File: src/rtl/imsic_msi_sender.sv
// MSI queue and delivery serializer feeding the per-hart IMSIC CSR gate.
// Optional build macro IMSIC_MSI_DROP_CNT_EN adds a saturating illegal-message drop counter.
module imsic_msi_sender #(
  parameter int NR_INTP_FILES  = 7,
  parameter int NR_HARTS       = 4,
  parameter int NR_HARTS_WIDTH = 2,
  parameter int NR_SRC         = 32,
  parameter int FIFO_DEPTH     = 4,
  parameter int VLD_HIGH_CYC   = 4,
  parameter int INFO_HOLD_CYC  = 8,
  localparam int NR_SRC_WIDTH    = $clog2(NR_SRC),
  localparam int INTP_FILE_WIDTH = $clog2(NR_INTP_FILES),
  localparam int MSI_INFO_WIDTH  = NR_HARTS_WIDTH + INTP_FILE_WIDTH + NR_SRC_WIDTH
) (
  input  logic                       clk,
  input  logic                       rst,
  input  logic                       i_msi_vld,
  output logic                       o_msi_rdy,
  input  logic [NR_HARTS_WIDTH-1:0]  i_msi_hart,
  input  logic [INTP_FILE_WIDTH-1:0] i_msi_file,
  input  logic [NR_SRC_WIDTH-1:0]    i_msi_data,
  output logic [MSI_INFO_WIDTH-1:0]  o_msi_info,
  output logic                       o_msi_info_vld,
  output logic                       o_busy
`ifdef IMSIC_MSI_DROP_CNT_EN
  ,
  input  logic                       i_drop_cnt_clr,
  output logic [15:0]                o_drop_cnt
`endif
);

  localparam int PTR_W   = $clog2(FIFO_DEPTH);
  localparam int CNT_MAX = (VLD_HIGH_CYC > INFO_HOLD_CYC) ? VLD_HIGH_CYC : INFO_HOLD_CYC;
  localparam int TMR_W   = $clog2(CNT_MAX + 1);
  localparam logic [31:0] HARTS_LIM = NR_HARTS;
  localparam logic [31:0] FILES_LIM = NR_INTP_FILES;
  localparam logic [31:0] SRC_LIM   = NR_SRC;

  typedef enum logic [1:0] {
    S_IDLE   = 2'd0,
    S_ASSERT = 2'd1,
    S_HOLD   = 2'd2
  } state_t;

  logic [MSI_INFO_WIDTH-1:0] r_mem [FIFO_DEPTH];
  logic [PTR_W-1:0]          r_wr_ptr;
  logic [PTR_W-1:0]          r_rd_ptr;
  logic [PTR_W:0]            r_count;
  state_t                    r_state;
  logic [TMR_W-1:0]          r_tmr;
  logic [MSI_INFO_WIDTH-1:0] r_info;
  logic                      r_info_vld;

  logic [31:0] w_hart_ext;
  logic [31:0] w_file_ext;
  logic [31:0] w_data_ext;
  logic        w_legal;
  logic        w_full;
  logic        w_empty;
  logic        w_hs;
  logic        w_push;
  logic        w_pop;
  logic        w_vld_done;
  logic        w_hold_done;

  // Range checks run on zero-extended copies so any parameter choice compares cleanly.
  assign w_hart_ext = {{(32-NR_HARTS_WIDTH){1'b0}}, i_msi_hart};
  assign w_file_ext = {{(32-INTP_FILE_WIDTH){1'b0}}, i_msi_file};
  assign w_data_ext = {{(32-NR_SRC_WIDTH){1'b0}}, i_msi_data};
  assign w_legal    = (w_hart_ext < HARTS_LIM) & (w_file_ext < FILES_LIM) &
                      (w_data_ext != 32'd0) & (w_data_ext < SRC_LIM);

  assign w_full      = (r_count == (PTR_W+1)'(FIFO_DEPTH));
  assign w_empty     = (r_count == {(PTR_W+1){1'b0}});
  assign o_msi_rdy   = ~rst & ~w_full;
  assign w_hs        = i_msi_vld & o_msi_rdy;
  assign w_push      = w_hs & w_legal;
  assign w_vld_done  = (r_tmr == TMR_W'(VLD_HIGH_CYC));
  assign w_hold_done = (r_tmr == TMR_W'(INFO_HOLD_CYC));
  assign w_pop       = ~w_empty & ((r_state == S_IDLE) | ((r_state == S_HOLD) & w_hold_done));

  // Message storage; contents are don't-care until written.
  always_ff @(posedge clk) begin
    if (w_push) begin
      r_mem[r_wr_ptr] <= {i_msi_hart, i_msi_file, i_msi_data};
    end
  end

  // FIFO pointers and occupancy.
  always_ff @(posedge clk) begin
    if (rst) begin
      r_wr_ptr <= {PTR_W{1'b0}};
      r_rd_ptr <= {PTR_W{1'b0}};
      r_count  <= {(PTR_W+1){1'b0}};
    end else begin
      if (w_push) begin
        r_wr_ptr <= r_wr_ptr + PTR_W'(1);
      end
      if (w_pop) begin
        r_rd_ptr <= r_rd_ptr + PTR_W'(1);
      end
      case ({w_push, w_pop})
        2'b10:   r_count <= r_count + (PTR_W+1)'(1);
        2'b01:   r_count <= r_count - (PTR_W+1)'(1);
        default: r_count <= r_count;
      endcase
    end
  end

  // Delivery envelope: info loads only on a pop edge and holds across vld high and the tail.
  always_ff @(posedge clk) begin
    if (rst) begin
      r_state    <= S_IDLE;
      r_tmr      <= {TMR_W{1'b0}};
      r_info     <= {MSI_INFO_WIDTH{1'b0}};
      r_info_vld <= 1'b0;
    end else begin
      case (r_state)
        S_IDLE: begin
          if (w_pop) begin
            r_info     <= r_mem[r_rd_ptr];
            r_info_vld <= 1'b1;
            r_state    <= S_ASSERT;
            r_tmr      <= TMR_W'(1);
          end
        end
        S_ASSERT: begin
          if (w_vld_done) begin
            r_info_vld <= 1'b0;
            r_state    <= S_HOLD;
            r_tmr      <= TMR_W'(1);
          end else begin
            r_tmr <= r_tmr + TMR_W'(1);
          end
        end
        S_HOLD: begin
          if (w_pop) begin
            r_info     <= r_mem[r_rd_ptr];
            r_info_vld <= 1'b1;
            r_state    <= S_ASSERT;
            r_tmr      <= TMR_W'(1);
          end else if (w_hold_done) begin
            r_state <= S_IDLE;
          end else begin
            r_tmr <= r_tmr + TMR_W'(1);
          end
        end
        default: begin
          r_state    <= S_IDLE;
          r_info_vld <= 1'b0;
        end
      endcase
    end
  end

  assign o_msi_info     = r_info;
  assign o_msi_info_vld = r_info_vld;
  assign o_busy         = ~w_empty | (r_state != S_IDLE);

`ifdef IMSIC_MSI_DROP_CNT_EN
  logic [15:0] r_drop_cnt;

  // Saturating count of consumed-but-illegal messages; clear wins over increment.
  always_ff @(posedge clk) begin
    if (rst) begin
      r_drop_cnt <= 16'd0;
    end else if (i_drop_cnt_clr) begin
      r_drop_cnt <= 16'd0;
    end else if (w_hs & ~w_legal & (r_drop_cnt != 16'hFFFF)) begin
      r_drop_cnt <= r_drop_cnt + 16'd1;
    end
  end

  assign o_drop_cnt = r_drop_cnt;
`endif

endmodule
File: config.mk
export PLATFORM = ihp-sg13g2
export DESIGN_NAME = imsic_msi_sender
export DESIGN_NICKNAME = d
export VERILOG_FILES = /design/src/rtl/imsic_msi_sender.sv
export SDC_FILE = /design/constraint.sdc
export NUM_CORES = 1
export LEC_CHECK = 0
export ABC_AREA = 1
export BUFFER_PORTS_ARGS = -buffer_cell sg13g2_buf_2
export CAP_MARGIN = 0
export CORE_MARGIN = 20
export CORE_UTILIZATION = 53
export CTS_CLUSTER_DIAMETER = 80
export DETAILED_ROUTE_END_ITERATION = 8
export GPL_TIMING_DRIVEN = 0
export PLACE_DENSITY = 0.77
export SYNTH_ARGS = -nofsm -noshare
export SYNTH_HDL_FRONTEND = slang
export SYNTH_SLANG_ARGS = --single-unit
File: constraint.sdc
create_clock -name clk -period 1 [get_ports clk]
set_clock_uncertainty 0.2 [all_clocks]
set_input_delay 0.15 -clock clk [delete_from_list [all_inputs] [get_ports clk]]
set_output_delay 0.15 -clock clk [all_outputs]
set_load 0.1 [all_outputs]
==> results of run 1 <==
## kinds of logic after synthesis
group | after synthesis
flops | 64
compound gates | 110
simple gates | 126
xor+xnor | 1
buf+inv | 62
other cells | 1
## per-layer routing
layer   vias to the layer above  part of all wire (%)  GRT usage, %
Metal5                        -                   1.6        0.0179
Metal4                       42                    21          1.79
Metal3                      538                    36          15.0
Metal2                     1810                    42          32.0
Metal1                     1574                     -             -
## path summary, 6_finish.rpt
path,start,to,slack (ns),cells after the start
max reg2reg,r_count[1]$_SDFFE_PP0P_,r_mem[2][1]$_DFFE_PP_,-0.63,11
max,r_count[1]$_SDFFE_PP0P_,r_mem[2][1]$_DFFE_PP_,-0.63,11
min,i_msi_vld,r_wr_ptr[0]$_SDFFE_PP0P_,0.04,6
min reg2reg,r_mem[2][4]$_DFFE_PP_,r_mem[2][4]$_DFFE_PP_,0.10,2
## per-stage QoR
stage               utilization [%]  std cells  instance area [um^2]  setup TNS [ns]
finish                         90.2        568                  9070          -28.93
global route                   90.2        568                  9070          -31.34
CTS                            84.5        550                  8490          -15.32
detailed placement             64.9        471                  6520          -41.78
global placement               63.5        451                  6380          -15.70
floorplan                         -        427                  6160           -6.70
## where the power goes
part	internal [mW]	switching, mW
Clock	1.37	0.877
Sequential	4.56	0.461
Combinational	2.52	3.03
Total	8.46	4.36
## cells in the final DEF, fill, tap and decap left out
cell / Yosys / routed
a21oi_1: 27 / 13
nor2b_2: 1 / 1
buf_4: 5 / 2
tiehi: 1 / 64
inv_1: 43 / 39
nor2b_1: 2 / 2
dfrbpq_2: 0 / 19
inv_8: 1 / 1
nor3_2: 0 / 4
a21oi_2: 0 / 14
nand2_1: 64 / 41
dlygate4sd3_1: 0 / 13
o21ai_1: 83 / 83
buf_1: 7 / 53
dfrbpq_1: 64 / 45
nand2b_1: 3 / 3
nor2_2: 4 / 9
buf_16: 0 / 22
nor3_1: 6 / 2
nand3_1: 14 / 14
xnor2_1: 1 / 1
inv_4: 0 / 1
nand2_2: 7 / 30
nor2_1: 25 / 20
buf_2: 5 / 21
inv_2: 0 / 3
buf_8: 1 / 48
## tightest hold or removal path: cells and delay by family
family	cells	cell delay (ns)
AND/OR/NAND/NOR	4	0.24
buffers and inverters	2	0.15
## timing repair
action | in CTS | in global routing
resized for setup | 147 | 51
setup buffers | 37 | 34
endpoints found under the hold margin | 49 | 4
pin swaps | 24 | 28
hold buffers | 12 | 1
endpoints found under the setup margin | 76 | 77
## flip-flops by register name, indices dropped and copies added (netlist names)
name and count:
r_mem 40, o_msi_info 10, r_tmr 4, r_count 3
r_rd_ptr 2, r_state 2, r_wr_ptr 2, o_msi_info_vld 1
## final cells by class
cell class	count	area [um^2]
fill	228	980
inverter	44	263
tie	64	464
multi-input combinational	237	2220
timing repair buffer	109	2020
buffer	18	423
sequential	64	3170
clock buffer	32	501
==> run metrics, run 1 <==
Starting Density=55.8%; first-pass GRT wire length=25100 um; Ys Warns=1; share of the synthesized area in the top cell type=55.9%; vias per cell=6.98; ranking of synthesized cells by area=dfrbpq_1 56%, o21ai_1 13%, nand2_1 8.3%; CTS tree=done; compound-gate portion of the synthesized area=17.8%; WL Metal3=approximately 7600 um; CP most frequent cell=nand2_2; initial drt markers=688; PnR Total Power=12.8 mW; Final Critical Period=1.63 ns; Congestion Overflow GR=0; Num CTS Buffers=17; post-synthesis xor/xnor area fraction=0.259%; antenna violations before repair=0; Yosys reg bits=64; Syn Inst Count=between 300 and 400; Peak VDD IR=about 0.028 V; buffer and inverter count on the worst path=3; DRC violations left=0; Worst Path Arrival=1.61 ns; final count of hold timing violations=0; Area Growth Syn to Fin=61.8%; outcome=finished with violations; Pins Over Slew Limit=0; ANT cells=0; mux cell area share after synthesis=0%; pre-CTS setup slack=-0.821 ns; port bufs=24; final setup fails=70; wire per inst=37.8 um; Slowest-stage cell, CP=dfrbpq_2; number of global-route vias before repair=between 3000 and 4000; hpwl dp=8370 um; f_max=615 MHz; I/O pin count=26; largest family of logic cells by synthesized area=simple AND/OR/NAND/NOR gates; latest clock arrival within the worst-skew pair=0.34 ns; worst-margin pin slew=0.288 ns; crit-path leading delay family=simple AND/OR/NAND/NOR gates; largest net degree at the start of global routing=17; static leakage=177 nW; Tap Cells=0; critical path cell sequence=nor2_2, nand2_2, nand2_2, nor2_2, nand2_2, buf_1, nor2_2, nand2_2, buf_8, buf_16, o21ai_1; Max Cap Violations=0; antenna viol nets, final=0; layout cell share with drive strength beyond 1=30.8%; WL final=roughly 21000 um; max-fanout violation count=1; post-synth design cell area=between 5000 and 6000 um^2; count leader, synth=o21ai_1; CTS H-tree depth=4; WL Metal2=roughly 9000 um; Mapped Avg Cell Area=15.4 um^2; failing checks=fanout limit, setup timing; clock root buffer master=buf_4; Max-slew headroom=88.5%; Post-synth top flop=dfrbpq_1; RSZ-0062 raised after global routing=yes; die extent in x=143 um; Power Density=about 1400 nW/um^2; clk sink count=64; unique cell type count in the Yosys netlist=20; Crit Path Max Fanout=8; Die Y=143 um; Metal4 routed WL=4510 um; Final Hold Slack=0.0381 ns; Req. time, crit path=0.98 ns; core box area=10000 um^2; GR Util All Layers=11.6%; sequential share of the synthesized area=around 56%; die footprint=20400 um^2; clock-pin slew on the worst setup and hold paths=approximately 0.030 ns; fin worst setup slack=-0.627 ns; # nets final=568; Hold Crit Class=primary input to flop; Startpoint Class=flop; first drt pass iteration count=6; RD Place Congestion=between 0.4 and 0.5; Tcrit/Tclk final=163%; Longest Clk Path Bufs=2; row cnt=26; CP Capture Type=flop; total number of vias=3964; critical path class=flop to flop; top cells by count, synth=83 x o21ai_1, 64 x dfrbpq_1, 64 x nand2_1, 43 x inv_1, 27 x a21oi_1; simple-gate share of the synthesized area=roughly 18%; slowest cell delay on critical path=roughly 0.20 ns; leading area contributor after synthesis=dfrbpq_1
Power figures use the tool's default switching activity.
==> run 2, diff against run 1 <==
--- a/config.mk
+++ b/config.mk
@@ -13,6 +13,7 @@
 export CTS_CLUSTER_DIAMETER = 80
 export DETAILED_ROUTE_END_ITERATION = 8
 export GPL_TIMING_DRIVEN = 0
+export HOLD_SLACK_MARGIN = 0.15
 export PLACE_DENSITY = 0.77
 export SYNTH_ARGS = -nofsm -noshare
 export SYNTH_HDL_FRONTEND = slang
==> run metrics, run 2 (synthesized netlist as in run 1, its figures left out) <==
core box area=10000 um^2 (unchanged); clock root buffer master=buf_4; Crit Path Max Fanout=8 (unchanged); Startpoint Class=flop; register bank with the most flops=r_mem; max-fanout violation count=1 (unchanged); hpwl dp=8370 um (unchanged); Max-slew headroom=88.8% (+0.32 points); die footprint=20400 um^2 (unchanged); WL final=23600 um (+9.9%); f_max=661 MHz (+7.5%); critical path cell sequence=nor2_2, nand2_2, nand2_2, nor2_2, nand2_2, buf_1, nor2_2, nand2_2, buf_8, buf_16, o21ai_1; global route hottest layer=Metal2; Tcrit/Tclk final=151% (-11 points); r2r endpoint=r_mem[0][1]$_DFFE_PP_; hold path endpoint=r_rd_ptr[1]$_SDFFE_PP0P_; fin worst setup slack=-0.514 ns (+0.113 ns); DRC violations left=0 (unchanged); failing checks=hold timing, fanout limit, setup timing; largest net degree at the start of global routing=17 (unchanged); Slowest-stage cell, CP=dfrbpq_2; layout cell share with drive strength beyond 1=30.9% (+0.11 points); R2R setup slack=-0.51 ns (+0.11 ns); Placed Cells=471 (unchanged); Congestion Overflow GR=0 (unchanged); slowest cell delay on critical path=0.19 ns (about the same); antenna viol nets, final=0 (unchanged); Req. time, crit path=0.98 ns (about the same); port bufs=24 (unchanged); Peak VDD IR=0.0233 V (-17%); static leakage=164 nW (-7.1%); clock-pin slew on the worst setup and hold paths=0.04 ns (about the same); min-delay src=rst; CTS H-tree depth=4 (unchanged); critical path class=flop to flop; Num CTS Buffers=17 (unchanged); antenna violations before repair=0 (unchanged); latest clock arrival within the worst-skew pair=0.34 ns (about the same); GR Util All Layers=12.9% (+1.3 points); final cell count without fillers=595 (+4.8%); Metal4 Resource Use GR=3.65% (+1.9 points); Hold Crit Class=primary input to flop; Metal3 usage=16.8% (+1.8 points); vias per cell=7.02 (+0.59%); GR Layer Usage Metal2=33.8% (+1.9 points); Final Hold Slack=-0.271 ns (-0.309 ns); Worst Path Arrival=1.50 ns (-0.11 ns); worst-margin pin slew=0.280 ns (-0.00810 ns); Die Y=143 um (unchanged); first drt pass iteration count=5 (-1); ANT cells=0 (unchanged); outcome=finished with violations; clk sink count=64 (unchanged); Area Growth Syn to Fin=67.6%; die extent in x=143 um (unchanged); initial drt markers=860 (+25%); row cnt=26 (unchanged); total number of vias=4177 (+5.4%); Longest Clk Path Bufs=2 (unchanged); CP Capture Type=flop; wire per inst=39.7 um (+4.9%); Pins Over Slew Limit=0 (unchanged); Power Density=1420 nW/um^2 (+0.37%); reg2reg start=r_count[1]$_SDFFE_PP0P_; most common cell after layout, fill and taps aside=o21ai_1; # nets final=595 (+4.8%); number of global-route vias before repair=3663 (+9.1%); Worst Hold Depth=2 (-4); final setup fails=77 (+10%); max reg flops=40 (unchanged); I/O pin count=26 (unchanged); Max Cap Violations=0 (unchanged); R2R depth=11 (unchanged); Tap Cells=0 (unchanged); Starting Density=55.8% (unchanged); final core occ=93.5% (+3.2 points); RSZ-0062 raised after global routing=yes; commonest non-fill, non-tap cells in the layout=83 x o21ai_1, 64 x tiehi, 47 x buf_1, 46 x buf_8, 46 x dfrbpq_1; Final Critical Period=1.51 ns (-0.113 ns); first-pass GRT wire length=27600 um (+10%); final count of hold timing violations=1 (+1); RD Place Congestion=0.480 (unchanged); CP most frequent cell=nand2_2; CTS tree=done
==> run 2: metrics by stage <==
stage          total power, mW  instance area, um^2  setup slack (ns)  TNS [ns]
2_1_floorplan             6.95                 6160            -0.282     -6.70
6_report                  13.3                 9390            -0.514    -27.60
5_1_grt                   13.6                 9390            -0.576    -30.95
4_1_cts                   11.7                 8980            -0.302    -15.31
3_3_place_gp              7.52                 6380            -0.291    -15.70
3_5_place_dp              7.72                 6520            -0.821    -41.78
==> run 2: final cells by class <==
| cell class | instances | area, um^2 |
|---|---|---|
| fillers | 201 | 657 |
| repair buffers | 137 | 2390 |
| multi-input cells | 237 | 2260 |
| flip-flops and latches | 64 | 3170 |
| inverters | 44 | 261 |
| plain buffers | 17 | 343 |
| clock buffers | 32 | 501 |
| tie cells | 64 | 464 |
==> run 2: routing by layer <==
metal   wire length, um  up-vias  share of wire [%]
Metal1                -     1618                  -
Metal2            10100     1961                 43
Metal3             8650      559                 37
Metal4             4750       39                 20
Metal5              171        -               0.72
==> run 2: repair_timing <==
item / 4_1_cts / 5_1_grt
setup buffers: 37 / 21
hold buffers: 42 / 3
setup endpoints to repair: 76 / 77
endpoints found under the hold margin: 62 / 24
pin swaps: 24 / 27
resized for setup: 147 / 47
==> run 2: power by group <==
group          total, mW  switching, mW  internal [mW]
clock               2.32          0.939           1.38
sequential          4.98          0.419           4.56
combinational       6.04           3.25           2.78
total               13.3           4.61           8.71
==> run 2: how the worst max path moves through the flow <==
stage | endpoint | slack [ns] | cells past startpoint | from
floorplan | o_busy | -0.28 | 2 | r_count[1]$_SDFFE_PP0P_
global placement | r_mem[0][9]$_DFFE_PP_ | -0.29 | 9 | i_msi_data[4]
finish | r_mem[0][1]$_DFFE_PP_ | -0.51 | 11 | r_count[1]$_SDFFE_PP0P_
detailed placement | r_mem[3][4]$_DFFE_PP_ | -0.82 | 12 | rst
CTS | r_mem[3][4]$_DFFE_PP_ | -0.30 | 10 | r_count[0]$_SDFFE_PP0P_
global route | r_mem[2][6]$_DFFE_PP_ | -0.58 | 11 | r_count[1]$_SDFFE_PP0P_
==> run 2: worst max-delay path, delay by kind of cell, from the launching register on <==
| family | cells | cell delay (ns) |
|---|---|---|
| and+or+nand+nor | 7 | 0.54 |
| buffers and inverters | 3 | 0.29 |
| DFF | 1 | 0.19 |
| AOI/OAI and AO/OA | 1 | 0.14 |
==> run 3, diff against run 2 <==
--- a/config.mk
+++ b/config.mk
@@ -5,16 +5,15 @@
 export SDC_FILE = /design/constraint.sdc
 export NUM_CORES = 1
 export LEC_CHECK = 0
-export ABC_AREA = 1
+export ABC_AREA = 0
 export BUFFER_PORTS_ARGS = -buffer_cell sg13g2_buf_2
 export CAP_MARGIN = 0
 export CORE_MARGIN = 20
 export CORE_UTILIZATION = 53
 export CTS_CLUSTER_DIAMETER = 80
 export DETAILED_ROUTE_END_ITERATION = 8
-export GPL_TIMING_DRIVEN = 0
 export HOLD_SLACK_MARGIN = 0.15
-export PLACE_DENSITY = 0.77
+export PLACE_DENSITY = 0.78
 export SYNTH_ARGS = -nofsm -noshare
 export SYNTH_HDL_FRONTEND = slang
 export SYNTH_SLANG_ARGS = --single-unit
==> run metrics, run 3 <==
WL final=15800 um (-33%); vias per cell=5.99 (-15%); CTS H-tree depth=4 (unchanged); max-fanout violation count=1 (unchanged); Max Cap Violations=0 (unchanged); outcome=finished with violations; Worst Path Arrival=1.06 ns (-0.44 ns); unique cell type count in the Yosys netlist=32 (+60%); RD Place Congestion=0.483 (+0.48%); Pins Over Slew Limit=0 (unchanged); Post-synth top flop=dfrbpq_1; Area Growth Syn to Fin=66.6%; WL Metal3=5620 um (-35%); WL Metal2=8820 um (-12%); CTS tree=done; core box area=9910 um^2 (-1.4%); fin worst setup slack=-0.409 ns (+0.105 ns); final count of hold timing violations=0 (-1); register bank with the most flops=r_mem; die footprint=20000 um^2 (-2.0%); Hold Crit Class=primary input to flop; initial drt markers=353 (-59%); Tcrit/Tclk final=141% (-10 points); share of the synthesized area in the top cell type=57.5% (+1.6 points); GR Util All Layers=10.1% (-2.8 points); max reg flops=40 (unchanged); crit-path leading delay family=buffers and inverters; buffer and inverter count on the worst path=3 (unchanged); Syn Inst Count=240 (-34%); first drt pass iteration count=4 (-1); commonest non-fill, non-tap cells in the layout=73 x buf_1, 64 x tiehi, 46 x mux2_1, 46 x dfrbpq_1, 43 x dlygate4sd3_1; antenna viol nets, final=0 (unchanged); Req. time, crit path=0.65 ns (-0.33 ns); Starting Density=55.0% (-0.74 points); Yosys reg bits=64 (unchanged); Fill cells=221 (+10%); DRC violations left=0 (unchanged); Logic pwr share=44.2% (-1.1 points); die extent in x=141 um (-0.99%); # nets final=488 (-18%); top cells by count, synth=64 x dfrbpq_1, 46 x mux2_1, 26 x nand2_1, 20 x a21oi_1, 10 x mux4_1; row cnt=26 (unchanged); port bufs=25 (+4.2%); clock root buffer master=buf_4; critical path class=flop to output port; Power Density=1440 nW/um^2 (+1.8%); leading area contributor after synthesis=dfrbpq_1; sequential share of the synthesized area=57.5% (+1.6 points); RSZ-0062 raised after global routing=yes; Pint=9.20 mW (+5.6%); Crit Path Max Fanout=3 (-5); Congestion Overflow GR=0 (unchanged); Max Used Layer=Metal5; ranking of synthesized cells by area=dfrbpq_1 58%, mux2_1 15%, mux4_1 7.0%; count leader, synth=dfrbpq_1; CP Capture Type=output port; Setup TNS=-23.92 ns (+3.68 ns); Startpoint Class=flop; Peak VDD IR=0.0175 V (-25%); sequential share of power=39.0% (+1.7 points); post-synth design cell area=5450 um^2 (-2.7%); CP most frequent cell=buf_2; Placed Cells=376 (-20%); Mapped Avg Cell Area=22.7 um^2 (+48%); Num CTS Buffers=17 (unchanged); final cell count without fillers=488 (-18%); wire per inst=32.3 um (-19%); I/O pin count=26 (unchanged); static leakage=165 nW (+0.68%); total number of vias=2924 (-30%); worst-margin pin slew=0.256 ns (-0.0244 ns); Metal4 routed WL=1260 um (-73%); Final Critical Period=1.41 ns (-0.105 ns); hpwl dp=7100 um (-15%); P_sw=3.91 mW (-15%); slowest cell delay on critical path=0.21 ns (+0.02 ns); Longest Clk Path Bufs=2 (unchanged); Die Y=141 um (-0.99%); clk sink count=64 (unchanged); Hold Buf Count CTS=43 (+2.4%); Max-slew headroom=89.8% (+0.97 points); clock-pin slew on the worst setup and hold paths=0.04 ns (about the same); PnR Total Power=13.1 mW (-1.6%); critical path cell sequence=nor3_2, buf_2, buf_2, nand2_2, buf_16; antenna violations before repair=0 (unchanged); latest clock arrival within the worst-skew pair=0.34 ns (about the same); first-pass GRT wire length=21400 um (-22%); Clock power frac=16.8% (-0.6 points); final setup fails=66 (-14%); number of global-route vias before repair=2847 (-22%); ANT cells=0 (unchanged); Ys Warns=1 (unchanged); failing checks=fanout limit, setup timing; switching share of power=29.8% (-4.8 points); Tap Cells=0 (unchanged); Slowest-stage cell, CP=dfrbpq_2; f_max=710 MHz (+7.4%); pre-CTS setup slack=-0.400 ns (+0.421 ns); layout cell share with drive strength beyond 1=31.6% (+0.63 points); largest net degree at the start of global routing=17 (unchanged); most common cell after layout, fill and taps aside=buf_1; final core occ=91.7% (-1.8 points)
run 3: cell count changes in the layout (fill, tap and decap cells not counted), moves of 14 or more:
cell	previous run	this run
inv_1	40	5
mux2_1	0	46
o21ai_1	83	6
nand2_1	34	2
a21oi_1	16	2
buf_8	46	32
buf_1	47	73
run 3: final timing paths:
| check | from | end | slack [ns] | cells after the start |
|---|---|---|---|---|
| max | r_count[0]$_SDFFE_PP0P_ | o_busy | -0.41 | 5 |
| min | i_msi_vld | r_wr_ptr[1]$_SDFFE_PP0P_ | 0.09 | 5 |
| max reg2reg | r_count[0]$_SDFFE_PP0P_ | r_mem[1][7]$_DFFE_PP_ | -0.40 | 7 |
| min reg2reg | r_mem[2][9]$_DFFE_PP_ | r_mem[2][9]$_DFFE_PP_ | 0.14 | 1 |
run 3: repair_timing:
item | CTS | global route
endpoints found under the hold margin | 55 | 4
pin swaps | 34 | 14
setup endpoints to repair | 77 | 77
setup buffers | 26 | 14
resized for setup | 84 | 28
run 3: layer usage:
layer / vias to the layer above / track usage (%)
Metal1: 1328 / -
Metal5: - / 0
Metal4: 3 / 0.593
Metal2: 1446 / 29.8
Metal3: 147 / 12.3
run 3: layout make-up:
cell class	instances	area (um^2)	share of cell area (%)
repair buffers	167	2560	28.2
clock buffers	32	501	5.51
multi-input cells	156	2360	26.0
inverters	5	27.2	0.300
tie cells	64	464	5.11
flip-flops and latches	64	3170	34.9
run 3: power by group through the flow:
stage                     Clock (mW)  Combinational (mW)  Sequential, mW
after floorplan                    0                2.06            5.51
after global placement             0                3.53            4.94
after detailed placement           0                3.60            4.97
after CTS                       2.17                5.10            5.02
after global routing            2.33                6.03            5.15
final                           2.20                5.80            5.11
run 3: logic make-up after synthesis:
family                    Yosys count  share of synthesized area, %
DFF                                64                          57.5
and+or+nand+nor                    65                          10.2
xor gates and xnor gates            5                          1.33
other                               1                         0.133
buffers and inverters              19                          3.29
AOI/OAI and AO/OA                  30                          5.26
muxes                              56                          22.3
run 3: worst register-to-register path, stage by stage (launching register included):
cell,delay (ns)
dfrbpq_2,0.21
nor2_2,0.06
a21oi_2,0.11
and4_2,0.23
nand3b_1,0.12
buf_4,0.12
buf_16,0.08
mux2_1,0.14
run 3: through the flow:
step           instance area [um^2]  hold slack, ns
3_3_place_gp                   6780          0.0865
4_1_cts                        8760          0.0524
5_1_grt                        9080          0.0874
3_5_place_dp                   6780          0.0894
2_1_floorplan                  6060          0.0696
6_report                       9080          0.0904
